**config.mk**
```make
export PLATFORM = ihp-sg13g2
export DESIGN_NAME = ring_decoder
export DESIGN_NICKNAME = d
export VERILOG_FILES = /design/src/rtl/ring_pkg.sv /design/src/rtl/ring_onehot_enc.sv /design/src/rtl/ring_decoder.sv
export SDC_FILE = /design/constraint.sdc
export NUM_CORES = 1
export LEC_CHECK = 0
export BUFFER_PORTS_ARGS = -buffer_cell sg13g2_buf_1
export CORE_AREA = 18 18 81 84
export DETAILED_ROUTE_END_ITERATION = 12
export DIE_AREA = 0 0 99 102
export GPL_TIMING_DRIVEN = 0
export PLACE_DENSITY = 0.71
export SLEW_MARGIN = 20
export SYNTH_ARGS = -nofsm -noshare
export SYNTH_HDL_FRONTEND = slang
export SYNTH_SLANG_ARGS = --single-unit
export TNS_END_PERCENT = 20
```
**constraint.sdc**
```tcl
create_clock -name clk -period 1.2 [get_ports clk]
set_input_delay 0.24 -clock clk [delete_from_list [all_inputs] [get_ports clk]]
set_output_delay 0.24 -clock clk [all_outputs]
set_load 0.005 [all_outputs]
```
**src/rtl/ring_pkg.sv**
```systemverilog
// Shared types and helpers for the one-hot ring decoder.
package ring_pkg;

  typedef enum logic [1:0] {
    HUNT   = 2'd0,
    SYNC   = 2'd1,
    LOCKED = 2'd2
  } ring_state_t;

  // Widest ring the helpers accept; narrower codes are zero-extended.
  localparam int MAX_N = 32;
  localparam int IDX_W = $clog2(3);

  function automatic logic is_onehot(input logic [MAX_N-1:0] v);
    return (v != '0) && ((v & (v - MAX_N'(1))) == '0);
  endfunction

  // Index expected after idx: the ring rotates downward and wraps to n-1.
  function automatic int next_idx(input int idx, input int n);
    return (idx == 0) ? n - 1 : idx - 1;
  endfunction

endpackage

```
**src/rtl/ring_onehot_enc.sv**
```systemverilog
// Combinational one-hot check and binary encoder for an N-bit ring code.
module ring_onehot_enc
  import ring_pkg::*;
#(
  parameter int N     = 3,
  parameter int IDX_W = $clog2(N)
) (
  input  logic [N-1:0]     code,
  output logic             onehot_ok,
  output logic [IDX_W-1:0] index
);

  always_comb begin
    index     = '0;
    onehot_ok = is_onehot(MAX_N'(code));
    for (int k = 0; k < N; k++) begin
      if (code[k]) index = IDX_W'(k);
    end
  end

endmodule

```
**src/rtl/ring_decoder.sv**
```systemverilog
// Ring-code decoder: locks onto the rotation order and counts errors once locked.
// Optional macro RING_DEC_PREDICT_EN adds the registered ring_fix prediction output.
module ring_decoder
  import ring_pkg::*;
#(
  parameter int N        = 3,
  parameter int LOCK_CNT = 2,
  parameter int ERR_W    = 8
) (
  input  logic                   clk,
  input  logic                   rst,
  input  logic [N-1:0]           ring_in,
  output logic [$clog2(N)-1:0]   idx,
  output logic                   valid,
  output logic                   locked,
  output logic                   err_pulse,
`ifdef RING_DEC_PREDICT_EN
  output logic [N-1:0]           ring_fix,
`endif
  output logic [ERR_W-1:0]       err_cnt
);

  localparam int DW    = $clog2(N);
  localparam int SEQ_W = $clog2(LOCK_CNT + 1);

  ring_state_t    state;
  logic [DW-1:0]  prev_idx;
  logic [SEQ_W-1:0] seq_cnt;

  logic           onehot_ok;
  logic [DW-1:0]  enc_idx;
  logic [DW-1:0]  exp_idx;
  logic           correct;

  function automatic logic [ERR_W-1:0] sat_inc(input logic [ERR_W-1:0] c);
    return (&c) ? c : c + ERR_W'(1);
  endfunction

  ring_onehot_enc #(.N(N), .IDX_W(DW)) u_enc (
    .code      (ring_in),
    .onehot_ok (onehot_ok),
    .index     (enc_idx)
  );

  assign exp_idx = DW'(next_idx(int'(prev_idx), N));
  assign correct = onehot_ok && (enc_idx == exp_idx);
  assign locked  = (state == LOCKED);

  // Sample stage: every output is registered from the code taken at this edge
  always_ff @(posedge clk) begin
    if (rst) begin
      state     <= HUNT;
      idx       <= '0;
      valid     <= 1'b0;
      err_pulse <= 1'b0;
      err_cnt   <= '0;
      prev_idx  <= '0;
      seq_cnt   <= '0;
    end else begin
      valid     <= onehot_ok;
      err_pulse <= 1'b0;
      if (onehot_ok) begin
        idx      <= enc_idx;
        prev_idx <= enc_idx;
      end
      case (state)
        HUNT: begin
          if (onehot_ok) begin
            state   <= SYNC;
            seq_cnt <= '0;
          end
        end
        SYNC: begin
          if (correct) begin
            seq_cnt <= seq_cnt + SEQ_W'(1);
            if (seq_cnt + SEQ_W'(1) == SEQ_W'(LOCK_CNT)) state <= LOCKED;
          end else if (onehot_ok) begin
            seq_cnt <= '0;
          end else begin
            state <= HUNT;
          end
        end
        LOCKED: begin
          if (!correct) begin
            err_pulse <= 1'b1;
            err_cnt   <= sat_inc(err_cnt);
            seq_cnt   <= '0;
            state     <= onehot_ok ? SYNC : HUNT;
          end
        end
        default: state <= HUNT;
      endcase
    end
  end

`ifdef RING_DEC_PREDICT_EN
  // Error edges only occur from LOCKED, so the current state covers both cases
  always_ff @(posedge clk) begin
    if (rst) begin
      ring_fix <= '0;
    end else if (state == LOCKED) begin
      ring_fix <= N'(1) << exp_idx;
    end else begin
      ring_fix <= ring_in;
    end
  end
`endif

endmodule

```
**ihp-sg13g2_excerpts/config.mk**
```make
# From ihp-sg13g2/config.mk (excerpt)
# A value set with ?= is a default, which the design's own settings replace.
export DONT_USE_CELLS += \
sg13g2_lgcp_1 \
sg13g2_sighold \
sg13g2_slgcp_1 \
sg13g2_dfrbp_2
export MIN_ROUTING_LAYER    ?= Metal2
export MAX_ROUTING_LAYER    ?= Metal5
```
**ihp-sg13g2_excerpts/tech.lef**
```lef
# From ihp-sg13g2/lef/sg13g2_tech.lef (excerpt)
LAYER Metal2
  TYPE ROUTING ;
  DIRECTION VERTICAL ;
  PITCH 0.48 ;
  WIDTH 0.20 ;
END Metal2
LAYER Metal3
  TYPE ROUTING ;
  DIRECTION HORIZONTAL ;
  PITCH 0.42 ;
  WIDTH 0.20 ;
END Metal3
LAYER Metal4
  TYPE ROUTING ;
  DIRECTION VERTICAL ;
  PITCH 0.48 ;
  WIDTH 0.20 ;
END Metal4
LAYER Metal5
  TYPE ROUTING ;
  DIRECTION HORIZONTAL ;
  PITCH 0.42 ;
  WIDTH 0.20 ;
END Metal5
# From ihp-sg13g2/lef/sg13g2_stdcell.lef (excerpt)
SITE CoreSite
  CLASS CORE ;
  SIZE 0.48 BY 3.78 ;
END CoreSite
```
**ihp-sg13g2_excerpts/setRC.tcl**
```tcl
# From ihp-sg13g2/setRC.tcl (excerpt)
# Resistance in kohm and capacitance in pF, per um of wire. Final timing uses extracted values instead.
set_layer_rc -layer Metal2 -resistance 2.53519E-03 -capacitance 1.69121E-04
set_layer_rc -layer Metal3 -resistance 1.54329E-03 -capacitance 1.82832E-04
set_layer_rc -layer Metal4 -resistance 6.31424E-04 -capacitance 1.66454E-04
set_layer_rc -layer Metal5 -resistance 6.84051E-04 -capacitance 8.57431E-05
set_wire_rc -signal -resistance 2.07259E-03 -capacitance 1.73072E-04
set_wire_rc -clock -resistance 2.48603E-03 -capacitance 1.44812E-04
```
**ihp-sg13g2_excerpts/cells.lib**
```liberty
/* Excerpt of the cell library that the flow read, with its values unchanged. It holds, for a
   selection of cell families, the type with the most instances after synthesis of the first run.
   Some cells of the worst setup path after layout of the first run are included. Delay tables are
   given for some arcs of that path. Other cells, attributes and tables are omitted. */
/* ihp-sg13g2/lib/sg13g2_stdcell_typ_1p20V_25C.lib */
library (sg13g2_stdcell_typ_1p20V_25C) {
  delay_model : table_lookup;
  capacitive_load_unit (1,pf);
  leakage_power_unit : "1pW";
  time_unit : "1ns";
  voltage_unit : "1V";
  nom_temperature : 25;
  nom_voltage : 1.2;
  operating_conditions (sg13g2_stdcell_typ_1p20V_25C) {
    process : 1;
    temperature : 25;
    voltage : 1.2;
  }
  lu_table_template (TIMING_DELAY_7x7ds1) {
    variable_1 : input_net_transition;
    variable_2 : total_output_net_capacitance;
  }
  cell (sg13g2_a21oi_1) {
    area : 9.072;
    cell_leakage_power : 114.477;
    pin (Y) {
      direction : "output";
      function : "!((A1*A2)+B1)";
    }
    pin (A1) {
      direction : "input";
      capacitance : 0.00301392;
    }
    pin (A2) {
      direction : "input";
      capacitance : 0.00304949;
    }
    pin (B1) {
      direction : "input";
      capacitance : 0.00287829;
    }
  }
  cell (sg13g2_buf_8) {
    area : 23.5872;
    pin (X) {
      direction : "output";
      function : "A";
      timing () {
        related_pin : "A";
        timing_sense : positive_unate;
        timing_type : combinational;
        cell_fall (TIMING_DELAY_7x7ds1) {
          index_1 ("0.0186, 0.0966, 0.174, 0.3294, 0.6408, 1.263, 2.5074");
          index_2 ("0.001, 0.1872, 0.312, 0.5184, 0.864, 1.44, 2.4");
          values ( \
            "0.0630408, 0.128584, 0.164302, 0.222447, 0.319423, 0.480942, 0.749679", \
            "0.100198, 0.166951, 0.202729, 0.260967, 0.357986, 0.519298, 0.787991", \
            "0.124937, 0.193854, 0.229647, 0.287936, 0.384826, 0.546217, 0.814808", \
            "0.160674, 0.234479, 0.270332, 0.328381, 0.425315, 0.58644, 0.855168", \
            "0.209615, 0.292884, 0.329405, 0.386781, 0.483137, 0.643491, 0.912004", \
            "0.270826, 0.368124, 0.405768, 0.465241, 0.5607, 0.720198, 0.98756", \
            "0.347584, 0.465706, 0.509064, 0.569767, 0.666411, 0.82741, 1.09411" \
          );
        }
      }
    }
    pin (A) {
      direction : "input";
      capacitance : 0.00856578;
    }
  }
  cell (sg13g2_dfrbpq_1) {
    area : 48.9888;
    cell_leakage_power : 510.516;
    pin (Q) {
      direction : "output";
      function : "IQ";
    }
    pin (CLK) {
      direction : "input";
      capacitance : 0.00276968;
    }
    pin (D) {
      direction : "input";
      capacitance : 0.00141962;
    }
    pin (RESET_B) {
      direction : "input";
      capacitance : 0.00508666;
    }
    ff (IQ,IQN) {
      clear : "RESET_B'";
      clocked_on : "CLK";
      next_state : "D";
    }
  }
  cell (sg13g2_mux2_1) {
    area : 18.144;
    pin (X) {
      direction : "output";
      function : "(!S*A0)+(S*A1)";
      timing () {
        related_pin : "A0";
        timing_sense : positive_unate;
        timing_type : combinational;
        cell_fall (TIMING_DELAY_7x7ds1) {
          index_1 ("0.0186, 0.0966, 0.174, 0.3294, 0.6408, 1.263, 2.5074");
          index_2 ("0.001, 0.0234, 0.039, 0.0648, 0.108, 0.18, 0.3");
          values ( \
            "0.0971854, 0.171616, 0.209093, 0.267538, 0.363944, 0.523848, 0.790087", \
            "0.128783, 0.204304, 0.241968, 0.300432, 0.396833, 0.557041, 0.823281", \
            "0.152721, 0.23051, 0.268471, 0.327405, 0.423886, 0.583899, 0.850116", \
            "0.188436, 0.271403, 0.310242, 0.369712, 0.466601, 0.626813, 0.893201", \
            "0.238917, 0.332161, 0.371955, 0.432103, 0.529344, 0.689808, 0.956511", \
            "0.307178, 0.415934, 0.45792, 0.520382, 0.617178, 0.778138, 1.04525", \
            "0.401057, 0.532151, 0.580746, 0.646987, 0.747363, 0.908586, 1.17439" \
          );
        }
      }
    }
    pin (A0) {
      direction : "input";
      capacitance : 0.00278055;
    }
    pin (A1) {
      direction : "input";
      capacitance : 0.00288461;
    }
    pin (S) {
      direction : "input";
      capacitance : 0.00505031;
    }
  }
  cell (sg13g2_nor2_1) {
    area : 7.2576;
    cell_leakage_power : 82.9235;
    pin (Y) {
      direction : "output";
      function : "!(A+B)";
    }
    pin (A) {
      direction : "input";
      capacitance : 0.00304068;
    }
    pin (B) {
      direction : "input";
      capacitance : 0.00291906;
    }
  }
}
```
Cells and area after synthesis of the first run, for the excerpt's cell types
Cells by type: dfrbpq_1 (number 16, area of all instances 783.8 um^2); nor2_1 (number 16, area of all instances 116.1 um^2); a21oi_1 (number 10, area of all instances 90.7 um^2); mux2_1 (number 4, area of all instances 72.6 um^2); buf_8 (number 2, area of all instances 47.2 um^2); types not in the excerpt (21) (number 68, area of all instances 649.5 um^2); all cells (number 116, area of all instances 1759.9 um^2).

Worst setup path after layout of the first run, arc by arc
Loads are pin plus wire capacitance. Wire resistance can move a delay away from a plain table lookup.

Path type: input-to-reg. Input arrival: 0.2400 ns.

Arcs: buf_8 (timing arc A -> X, edges fall -> fall, wire delay to the input 0.0001 ns, slew at the input 0.0002 ns, fanout 2, output load 0.0214 pF, cell delay 0.0614 ns, output arrival 0.3015 ns); buf_16 (timing arc A -> X, edges fall -> fall, wire delay to the input 0.0002 ns, slew at the input 0.0226 ns, fanout 2, output load 0.0267 pF, cell delay 0.0696 ns, output arrival 0.3713 ns); buf_16 (timing arc A -> X, edges fall -> fall, wire delay to the input 0.0003 ns, slew at the input 0.0210 ns, fanout 5, output load 0.0198 pF, cell delay 0.0676 ns, output arrival 0.4392 ns); and2_1 (timing arc A -> X, edges fall -> fall, wire delay to the input 0.0003 ns, slew at the input 0.0198 ns, fanout 2, output load 0.0070 pF, cell delay 0.0718 ns, output arrival 0.5112 ns); mux2_1 (timing arc A0 -> X, edges fall -> fall, wire delay to the input 0.0001 ns, slew at the input 0.0322 ns, fanout 1, output load 0.0050 pF, cell delay 0.1160 ns, output arrival 0.6273 ns); a221oi_1 (timing arc B1 -> Y, edges fall -> rise, wire delay to the input 0.0000 ns, slew at the input 0.0402 ns, fanout 1, output load 0.0062 pF, cell delay 0.1497 ns, output arrival 0.7770 ns); buf_2 (timing arc A -> X, edges rise -> rise, wire delay to the input 0.0001 ns, slew at the input 0.1436 ns, fanout 2, output load 0.0185 pF, cell delay 0.1358 ns, output arrival 0.9129 ns); buf_8 (timing arc A -> X, edges rise -> rise, wire delay to the input 0.0001 ns, slew at the input 0.0515 ns, fanout 4, output load 0.0150 pF, cell delay 0.0773 ns, output arrival 0.9903 ns); nand4_1 (timing arc B -> Y, edges rise -> fall, wire delay to the input 0.0001 ns, slew at the input 0.0224 ns, fanout 1, output load 0.0041 pF, cell delay 0.0969 ns, output arrival 1.0873 ns); a221oi_1 (timing arc B1 -> Y, edges fall -> rise, wire delay to the input 0.0000 ns, slew at the input 0.0966 ns, fanout 1, output load 0.0038 pF, cell delay 0.1480 ns, output arrival 1.2353 ns).

Arrival time: 1.2354 ns. Data required time: 1.2428 ns. Slack: 0.0075 ns.

==> metrics.csv, run 1 <==
metric,value,unit
die area,0.0101,mm2
clk buf depth,2,
worst hold slack,0.316,ns
nature of the critical path startpoint,primary input,
final std cells w/o fill,166,
synth unique cells,26,
Final min period,1.19,ns
post-route clock period utilization,0.994,
Yosys Warn Count,1,
first-pass GRT wire length,5.18,mm
Vias/cell,5.48,
GR Util All Layers,0.0477,
Min-Delay Path Class,primary input to flop,
Peak VDD IR,2750,uV
Final Hold Fails,0,
depth of the CTS H-tree,2,
Core Region,0.00401,mm2
Rel. slew slack,0.899,
PD cells,451,mW/mm2
critical path required time,1.24,ns
total congestion overflow,0,
Lkg Pwr,120,nW
Seq pwr share,0.726,
status,"finished, final reports clean",
IO Pins,18,
CP max FO,5,
total power,1.01,mW
CTS tree,done,
number of global-route vias before repair,858,
First DRT Iteration DRCs,65,
Die H,102,um
drt total wl,3.24,mm
switching power,0.157,mW
max-cap violations,0,
count of pins over their slew limit,0,
clk_skew,0.00961,ns
dpl cell area,0.00201,mm2
Syn Std Cell Area,0.00176,mm2
Antenna Nets Post-Route,0,
"worst slack, placed",-0.461,ns
largest net degree at the start of global routing,9,
Starting Density,0.439,
Setup CP Type,primary input to flop,
# setup viols final,0,
Synth-to-Final Area Change,27.5,%
cts bufs inserted,5,
Worst-path clk slew,0.05,ns
commonest cells in the netlist,"16 x dfrbpq_1, 16 x nor2_1, 10 x a21oi_1, 8 x inv_1, 8 x nor2b_1",
# rows,17,
Yosys reg bits,16,
switch share,0.155,
"area leader, netlist",dfrbpq_1,
setup ws final,0.00748,ns
Max Freq,839,MHz
Root Driver,buf_2,
RSZ-0062 raised after global routing,yes,
Worst Tran Pin Value,0.254,ns
Synth Flop Type,dfrbpq_1,
Mapped Avg Cell Area,15.2,um2
gpl congestion,0.486,
"top cells by area, synth","dfrbpq_1 45%, nor2_1 6.6%, a21oi_1 5.2%, mux2_1 4.1%, nor2b_1 4.1%",
placed cells,151,
Comb pwr share,0.087,
"Design Area, Final",0.00224,mm2
DR WL/cell,19.5,um
DP Wirelength,2.41,mm
share of post-route cells with drive strength above 1,0.0904,
critical path arrival,1.24,ns
post-synthesis sequential area ratio,0.445,
Clock Sinks,16,
Syn Inst Count,116,
CTS Hold Buffers Added,0,
Tapcell Cnt,0,
I/O Buffers,16,
Initial DRT Pass Iterations,4,
share of the synthesized area in the top cell type,0.445,
Die W,99,um
pins over their fanout limit,0,
initial antenna violation count,0,
diode count,0,
Skew-Pair Late Insertion Delay,0.18,ns
Clk pwr share,0.187,
Remaining DRCs,0,
crit path capture type,flop,
Final nets,173,
total number of vias,909,
Cell Int Power,0.855,mW
==> worst paths after layout <==
kind | startpoint | end | slack, ns | cells past startpoint
worst max-delay path | ring_in[2] | err_cnt[6] | 0.007 | 10
worst min-delay path | rst | valid | 0.32 | 2
worst max register to register | prev_idx[0] | err_cnt[6] | 0.03 | 7
worst min register to register | err_cnt[7] | err_cnt[7] | 0.33 | 2
==> metrics by stage <==
stage,utilization,TNS (ns)
global placement,0.495,-0.757
floorplan,-,0
CTS,0.551,0
detailed placement,0.502,-3.98
global route,0.560,-0.382
finish,0.560,0
==> registers in the layout (all words and copies together), names as in the netlist <==
name and cells:
prev_idx 2, err_cnt 8, state 2, seq_cnt 2, err_pulse 1, valid 1
==> layout by cell type (no fill, tap or decap), types with 4 or more instances in the layout <==
cell and instances:
nand2_1 5, mux2_1 4, inv_1 8, tiehi 16, nor2_1 16, a21o_1 4
buf_2 7, dfrbpq_1 15, nor2b_1 8, nand3_1 7, a21oi_1 10, o21ai_1 6
buf_8 4, buf_1 26
==> per-layer routing <==
metal   routed length [um]  track usage
Metal2                2000        0.140
Metal3                1120       0.0591
Metal4                 120            0
Metal5                   0            0
==> area by class of cell <==
class	instances	area (um2)
Sequential cell	16	786
Multi-Input combinational cell	86	847
Inverter	8	43.5
Timing Repair Buffer	30	307
Clock buffer	5	45.4
Buffer	5	99.8
Fill cell	232	1770
Tie cell	16	116
==> cells by family after synthesis <==
kind of cell	share of synthesized area
other cells	0.00412
xor+xnor	0.00825
simple gates	0.284
flops	0.445
buf+inv	0.0691
compound gates	0.148
mux	0.0412
==> power by group through the flow <==
stage | logic (mW) | registers, mW | clock network, mW
after floorplan | 0.0477 | 0.743 | 0
after global placement | 0.0627 | 0.744 | 0
after detailed placement | 0.0676 | 0.744 | 0
after CTS | 0.0806 | 0.734 | 0.197
after global routing | 0.0965 | 0.733 | 0.224
final | 0.0881 | 0.735 | 0.189
==> worst max-delay path, stage by stage <==
cell and delay (ns):
buf_8 0.06, buf_16 0.07, buf_16 0.07, and2_1 0.07, mux2_1 0.12, a221oi_1 0.15, buf_2 0.14, buf_8 0.08
nand4_1 0.10, a221oi_1 0.15
==> timing repair <==
| action | in CTS | in global routing |
|---|---|---|
| setup buffers | 8 | 2 |
| setup endpoints to repair | 10 | 10 |
| pin swaps | 4 | 4 |
| resized for setup | 12 | 1 |
No activity file was read; power rests on OpenSTA's default activity.
==> run 2: changes to the inputs <==
GPL_TIMING_DRIVEN = unset   (was 0)
==> run 2 against run 1 <==
  * Clock-buffer cell count is the same
  * Clock skew shrank 0.0015 ns
  * Clock power is essentially flat
  * Critical path depth shrank 4
  * Via count shrank 5.3%
  * Largest cell class unchanged
  * Largest power group unchanged
==> metrics.csv, run 2 (same netlist as run 1, synthesis figures left out) <==
metric,value,unit,change
diode count,0,,unchanged
"commonest non-fill, non-tap cell in the layout",buf_1,,
Clock Sinks,16,,unchanged
crit-path max cell delay,0.21,ns,+0.06 ns
"Core Util, Final",0.519,,-0.0412
depth of the CTS H-tree,2,,unchanged
total power,0.987,mW,-2.4%
total number of vias,861,,-5.3%
Synth-to-Final Area Change,18.1,%,
worst hold slack,0.282,ns,-0.0332 ns
number of global-route vias before repair,831,,-3.1%
Remaining DRCs,0,,unchanged
die area,0.0101,mm2,unchanged
max-cap violations,0,,unchanged
Peak VDD IR,2930,uV,+6.4%
Clk pwr share,0.188,,about the same
Final TNS setup,0,ns,unchanged
Metal2 WL,1.69,mm,-15%
placed cells,155,,+2.6%
status,"finished, final reports clean",,
max reg flops,8,,unchanged
drt total wl,2.89,mm,-11%
gpl congestion,0.478,,-1.7%
ordered list of cells on the worst path,and2_1 -> mux2_1 -> a221oi_1 -> buf_2 -> nand4_1 -> a221oi_1,,
cts bufs inserted,5,,unchanged
most frequent cells in the layout,"25 x buf_1, 16 x nor2_1, 16 x tiehi",,
reg-to-reg endpoint,err_cnt[6],,
first-pass GRT wire length,4.82,mm,-7.1%
total congestion overflow,0,,unchanged
Worst Tran Pin Value,0.177,ns,-0.0764 ns
PD cells,475,mW/mm2,+5.3%
Setup CP Type,flop to flop,,
WL Metal4,73,um,-39%
"worst slack, placed",-0.0366,ns,+0.424 ns
# setup viols final,0,,unchanged
Lkg Pwr,126,nW,+4.6%
Rel. slew slack,0.929,,+0.0305
reg-to-reg setup timing slack,0.1,ns,+0.07 ns
Metal3 routed WL,1.12,mm,-0.53%
Comb pwr share,0.068,,-0.019
pins over their fanout limit,0,,unchanged
RR Startpoint,prev_idx[0],,
CP endpoint,err_cnt[6],,
"Slowest-stage cell, CP",dfrbpq_2,,
Vias/cell,5.35,,-2.3%
crit path capture type,flop,,
R2R depth,6,,-1
Antenna Nets Post-Route,0,,unchanged
Starting Density,0.439,,unchanged
Tapcell Cnt,0,,unchanged
Die H,102,um,unchanged
Root Driver,buf_2,,
largest net degree at the start of global routing,9,,unchanged
final std cells w/o fill,161,,-3.0%
Skew-Pair Late Insertion Delay,0.17,ns,about the same
setup ws final,0.0971,ns,+0.0896 ns
Max Freq,907,MHz,+8.1%
critical path arrival,1.13,ns,-0.11 ns
Final nets,168,,-2.9%
critical path required time,1.23,ns,about the same
Cell Int Power,0.839,mW,-1.8%
Initial DRT Pass Iterations,4,,unchanged
"Design Area, Final",0.00208,mm2,-7.4%
IO Pins,18,,unchanged
Die W,99,um,unchanged
RSZ-0062 raised after global routing,yes,,
First DRT Iteration DRCs,33,,-49%
I/O Buffers,17,,+1
dpl cell area,0.00202,mm2,+0.45%
switch share,0.150,,-0.00522
CTS tree,done,,
post-route clock period utilization,0.919,,-0.0747
share of post-route cells with drive strength above 1,0.0683,,-0.0220
GR Util All Layers,0.0437,,-0.00396
Core Region,0.00401,mm2,unchanged
Worst-path clk slew,0.04,ns,about the same
count of pins over their slew limit,0,,unchanged
Final min period,1.10,ns,-0.0896 ns
DR WL/cell,17.9,um,-8.2%
CP max FO,7,,+2
clk_skew,0.00808,ns,-0.00153 ns
worst setup path startpoint,prev_idx[0],,
CTS Hold Buffers Added,0,,unchanged
switching power,0.148,mW,-5.7%
clk buf depth,2,,unchanged
# rows,17,,unchanged
Seq pwr share,0.744,,+0.018
DP Wirelength,2.31,mm,-4.0%
Min-Delay Path Class,primary input to flop,,
Final Hold Fails,0,,unchanged
nature of the critical path startpoint,flop,,
Top reg by flops,err_cnt,,
initial antenna violation count,0,,unchanged
cell mode on critical path,a221oi_1,,
-- run 2: changes by cell type in the layout (fill, tap and decap cells not counted) --
| cell | change |
|---|---|
| buf_4 | -1 |
| buf_8 | -3 |
| buf_1 | -1 |
| buf_2 | +2 |
| buf_16 | -2 |
-- run 2: layout make-up --
type                    count  area, um2
repair buffers             30        241
multi-input cells          86        847
tie cells                  16        116
inverters                   8       43.5
clock buffers               5       45.4
flip-flops and latches     16        786
fillers                   251       1930
-- run 2: worst min-delay path by stage --
stage	endpoint	start	cells after the start	slack, ns
floorplan	err_cnt[7]	err_cnt[7]	2	0.30
global placement	seq_cnt[1]	seq_cnt[1]	2	0.31
detailed placement	seq_cnt[1]	seq_cnt[1]	2	0.32
CTS	err_pulse	rst	2	0.27
global route	err_pulse	rst	2	0.27
finish	err_pulse	rst	2	0.28
-- run 2: critical path, delay by kind of cell, from the launching register on --
kind,cells,cell delay [ns]
flops,1,0.21
simple gates,2,0.21
buf+inv,1,0.14
mux,1,0.12
compound gates,2,0.29
-- run 2: timing repair --
action                                  in CTS  in global routing
resized for setup                            0                  1
endpoints found under the hold margin        0                  0
endpoints found under the setup margin       0                 10
setup buffers                                0                  1
-- run 2: power by group through the flow --
stage               clock [mW]  sequential [mW]  combinational (mW)
floorplan                    0            0.743              0.0477
global placement             0            0.744              0.0626
detailed placement           0            0.744              0.0642
CTS                      0.194            0.734              0.0644
global route             0.222            0.734              0.0761
finish                   0.186            0.735              0.0667
-- run 2: metal layers --
layer   up-vias  track usage  part of all wire
Metal3       12       0.0650              0.39
Metal2      364        0.115              0.59
Metal1      485            -                 -
Metal5        -            0                 0
Metal4        0            0             0.025
==> run 3: changes to the inputs <==
RECOVER_POWER = 100   (was unset)
==> run 3 against run 2 <==
  * Total power shrank 0.12%
  * Clock power is essentially flat
  * Cell area shrank 0.17%
  * First-iteration DRC count is the same
  * Die area is the same
  * Utilization shrank 0.091 points
  * Maximum frequency shrank 0.11%
  * Critical path depth is the same
  * Clock skew is essentially flat
  * Largest cell class unchanged
  * Non-clock buffer count is the same
  * Sequential cell count is the same
  * Sequential power is essentially flat
==> metrics.csv, run 3 (same netlist as run 1, synthesis figures left out) <==
metric,value,unit,change
total number of vias,865,,+0.46%
first-pass GRT wire length,4.82,mm,unchanged
crit path capture type,flop,,
pins over their fanout limit,0,,unchanged
number of global-route vias before repair,831,,unchanged
Final nets,168,,unchanged
dpl cell area,0.00202,mm2,unchanged
switch share,0.150,,-0.000247
initial antenna violation count,0,,unchanged
depth of the CTS H-tree,2,,unchanged
clk_skew,0.00790,ns,-0.000183 ns
First DRT Iteration DRCs,33,,unchanged
status,"finished, final reports clean",,
Synth-to-Final Area Change,17.9,%,
CTS tree,done,,
Worst Tran Pin Value,0.177,ns,-0.0000212 ns
cell mode on critical path,a221oi_1,,
cts bufs inserted,5,,unchanged
DR WL/cell,17.9,um,-0.28%
Metal3 usage,0.0650,,unchanged
CP max FO,7,,unchanged
largest net degree at the start of global routing,9,,unchanged
share of post-route cells with drive strength above 1,0.0559,,-0.0124
Vias/cell,5.37,,+0.46%
total congestion overflow,0,,unchanged
Starting Density,0.439,,unchanged
Root Driver,buf_2,,
Min-Delay Path Class,primary input to flop,,
# rows,17,,unchanged
Initial DRT Pass Iterations,4,,unchanged
crit-path max cell delay,0.21,ns,about the same
# setup viols final,0,,unchanged
ordered list of cells on the worst path,and2_1 -> mux2_1 -> a221oi_1 -> buf_2 -> nand4_1 -> a221oi_1,,
Die H,102,um,unchanged
drt total wl,2.88,mm,-0.28%
Seq pwr share,0.745,,about the same
Buf/Inv on CP,1,,unchanged
Final TNS setup,0,ns,unchanged
Cell Int Power,0.838,mW,about the same
"commonest non-fill, non-tap cell in the layout",buf_1,,
max reg flops,8,,unchanged
count of pins over their slew limit,0,,unchanged
RSZ-0062 raised after global routing,yes,,
clk buf depth,2,,unchanged
GRT Max-Usage Layer,Metal2,,
CP top delay family,compound AO/OA/AOI/OAI gates,,
nature of the critical path startpoint,flop,,
global routing Metal4 resource utilization,0,,unchanged
Antenna Nets Post-Route,0,,unchanged
critical path required time,1.23,ns,about the same
IO Pins,18,,unchanged
"Design Area, Final",0.00208,mm2,-0.17%
Core Region,0.00401,mm2,unchanged
critical path arrival,1.14,ns,about the same
Worst-path clk slew,0.04,ns,about the same
gpl congestion,0.478,,unchanged
Final min period,1.10,ns,+0.00124 ns
Metal2 usage,0.115,,unchanged
Skew-Pair Late Insertion Delay,0.17,ns,about the same
Remaining DRCs,0,,unchanged
Die W,99,um,unchanged
Max Freq,906,MHz,-0.11%
die area,0.0101,mm2,unchanged
Tapcell Cnt,0,,unchanged
"Slowest-stage cell, CP",dfrbpq_2,,
CTS Hold Buffers Added,0,,unchanged
PD cells,475,mW/mm2,about the same
Lkg Pwr,126,nW,-0.12%
Rel. slew slack,0.929,,about the same
Setup CP Type,flop to flop,,
final std cells w/o fill,161,,unchanged
max-cap violations,0,,unchanged
most frequent cells in the layout,"27 x buf_1, 16 x nor2_1, 16 x tiehi",,
Comb pwr share,0.067,,about the same
placed cells,155,,unchanged
Clk pwr share,0.188,,about the same
post-route clock period utilization,0.920,,+0.00103
switching power,0.148,mW,-0.28%
DP Wirelength,2.31,mm,unchanged
GR Util All Layers,0.0437,,unchanged
Clock Sinks,16,,unchanged
Peak VDD IR,2930,uV,unchanged
Final Hold Fails,0,,unchanged
Top reg by flops,err_cnt,,
I/O Buffers,17,,unchanged
diode count,0,,unchanged
run 3: cell count changes in the layout (fill, tap and decap cells not counted):
cell / previous run / this run
buf_2: 9 / 7
buf_1: 25 / 27
run 3: final cells by class:
cell class,instances,area [um2]
Clock buffer,5,45.4
Fill cell,253,1930
Inverter,8,43.5
Multi-Input combinational cell,86,847
Sequential cell,16,786
Tie cell,16,116
Timing Repair Buffer,30,238
run 3: per-layer routing:
metal / wire length (um) / vias up
Metal4: 73 / 0
Metal2: 1680 / 367
Metal5: 0 / -
Metal1: - / 486
Metal3: 1130 / 12
run 3: final timing paths:
kind	end	slack (ns)	start	cells past startpoint
max reg2reg	err_cnt[6]	0.1	prev_idx[0]	6
min reg2reg	seq_cnt[1]	0.33	seq_cnt[1]	2
min	err_pulse	0.28	rst	2
max	err_cnt[6]	0.1	prev_idx[0]	6
run 3: metrics by stage:
step                utilization  hold slack [ns]  power [mW]  worst slack [ns]
finish                    0.518            0.282       0.986            0.0959
floorplan                     -            0.300       0.791            0.0921
detailed placement        0.505            0.322       0.808           -0.0366
global route              0.518            0.270        1.03          -0.00437
CTS                       0.516            0.267       0.992            0.0645
global placement          0.505            0.311       0.807          -0.00874
run 3: power by group through the flow:
| stage | Sequential, mW | Combinational [mW] | Clock, mW |
|---|---|---|---|
| 6_report | 0.735 | 0.0658 | 0.185 |
| 5_1_grt | 0.734 | 0.0752 | 0.222 |
| 4_1_cts | 0.734 | 0.0644 | 0.194 |
| 3_5_place_dp | 0.744 | 0.0642 | 0 |
| 3_3_place_gp | 0.744 | 0.0626 | 0 |
| 2_1_floorplan | 0.743 | 0.0477 | 0 |
run 3: what timing repair did:
action / in CTS / in global routing
setup buffers: 0 / 1
endpoints found under the setup margin: 0 / 10
gates resized for setup: 0 / 1
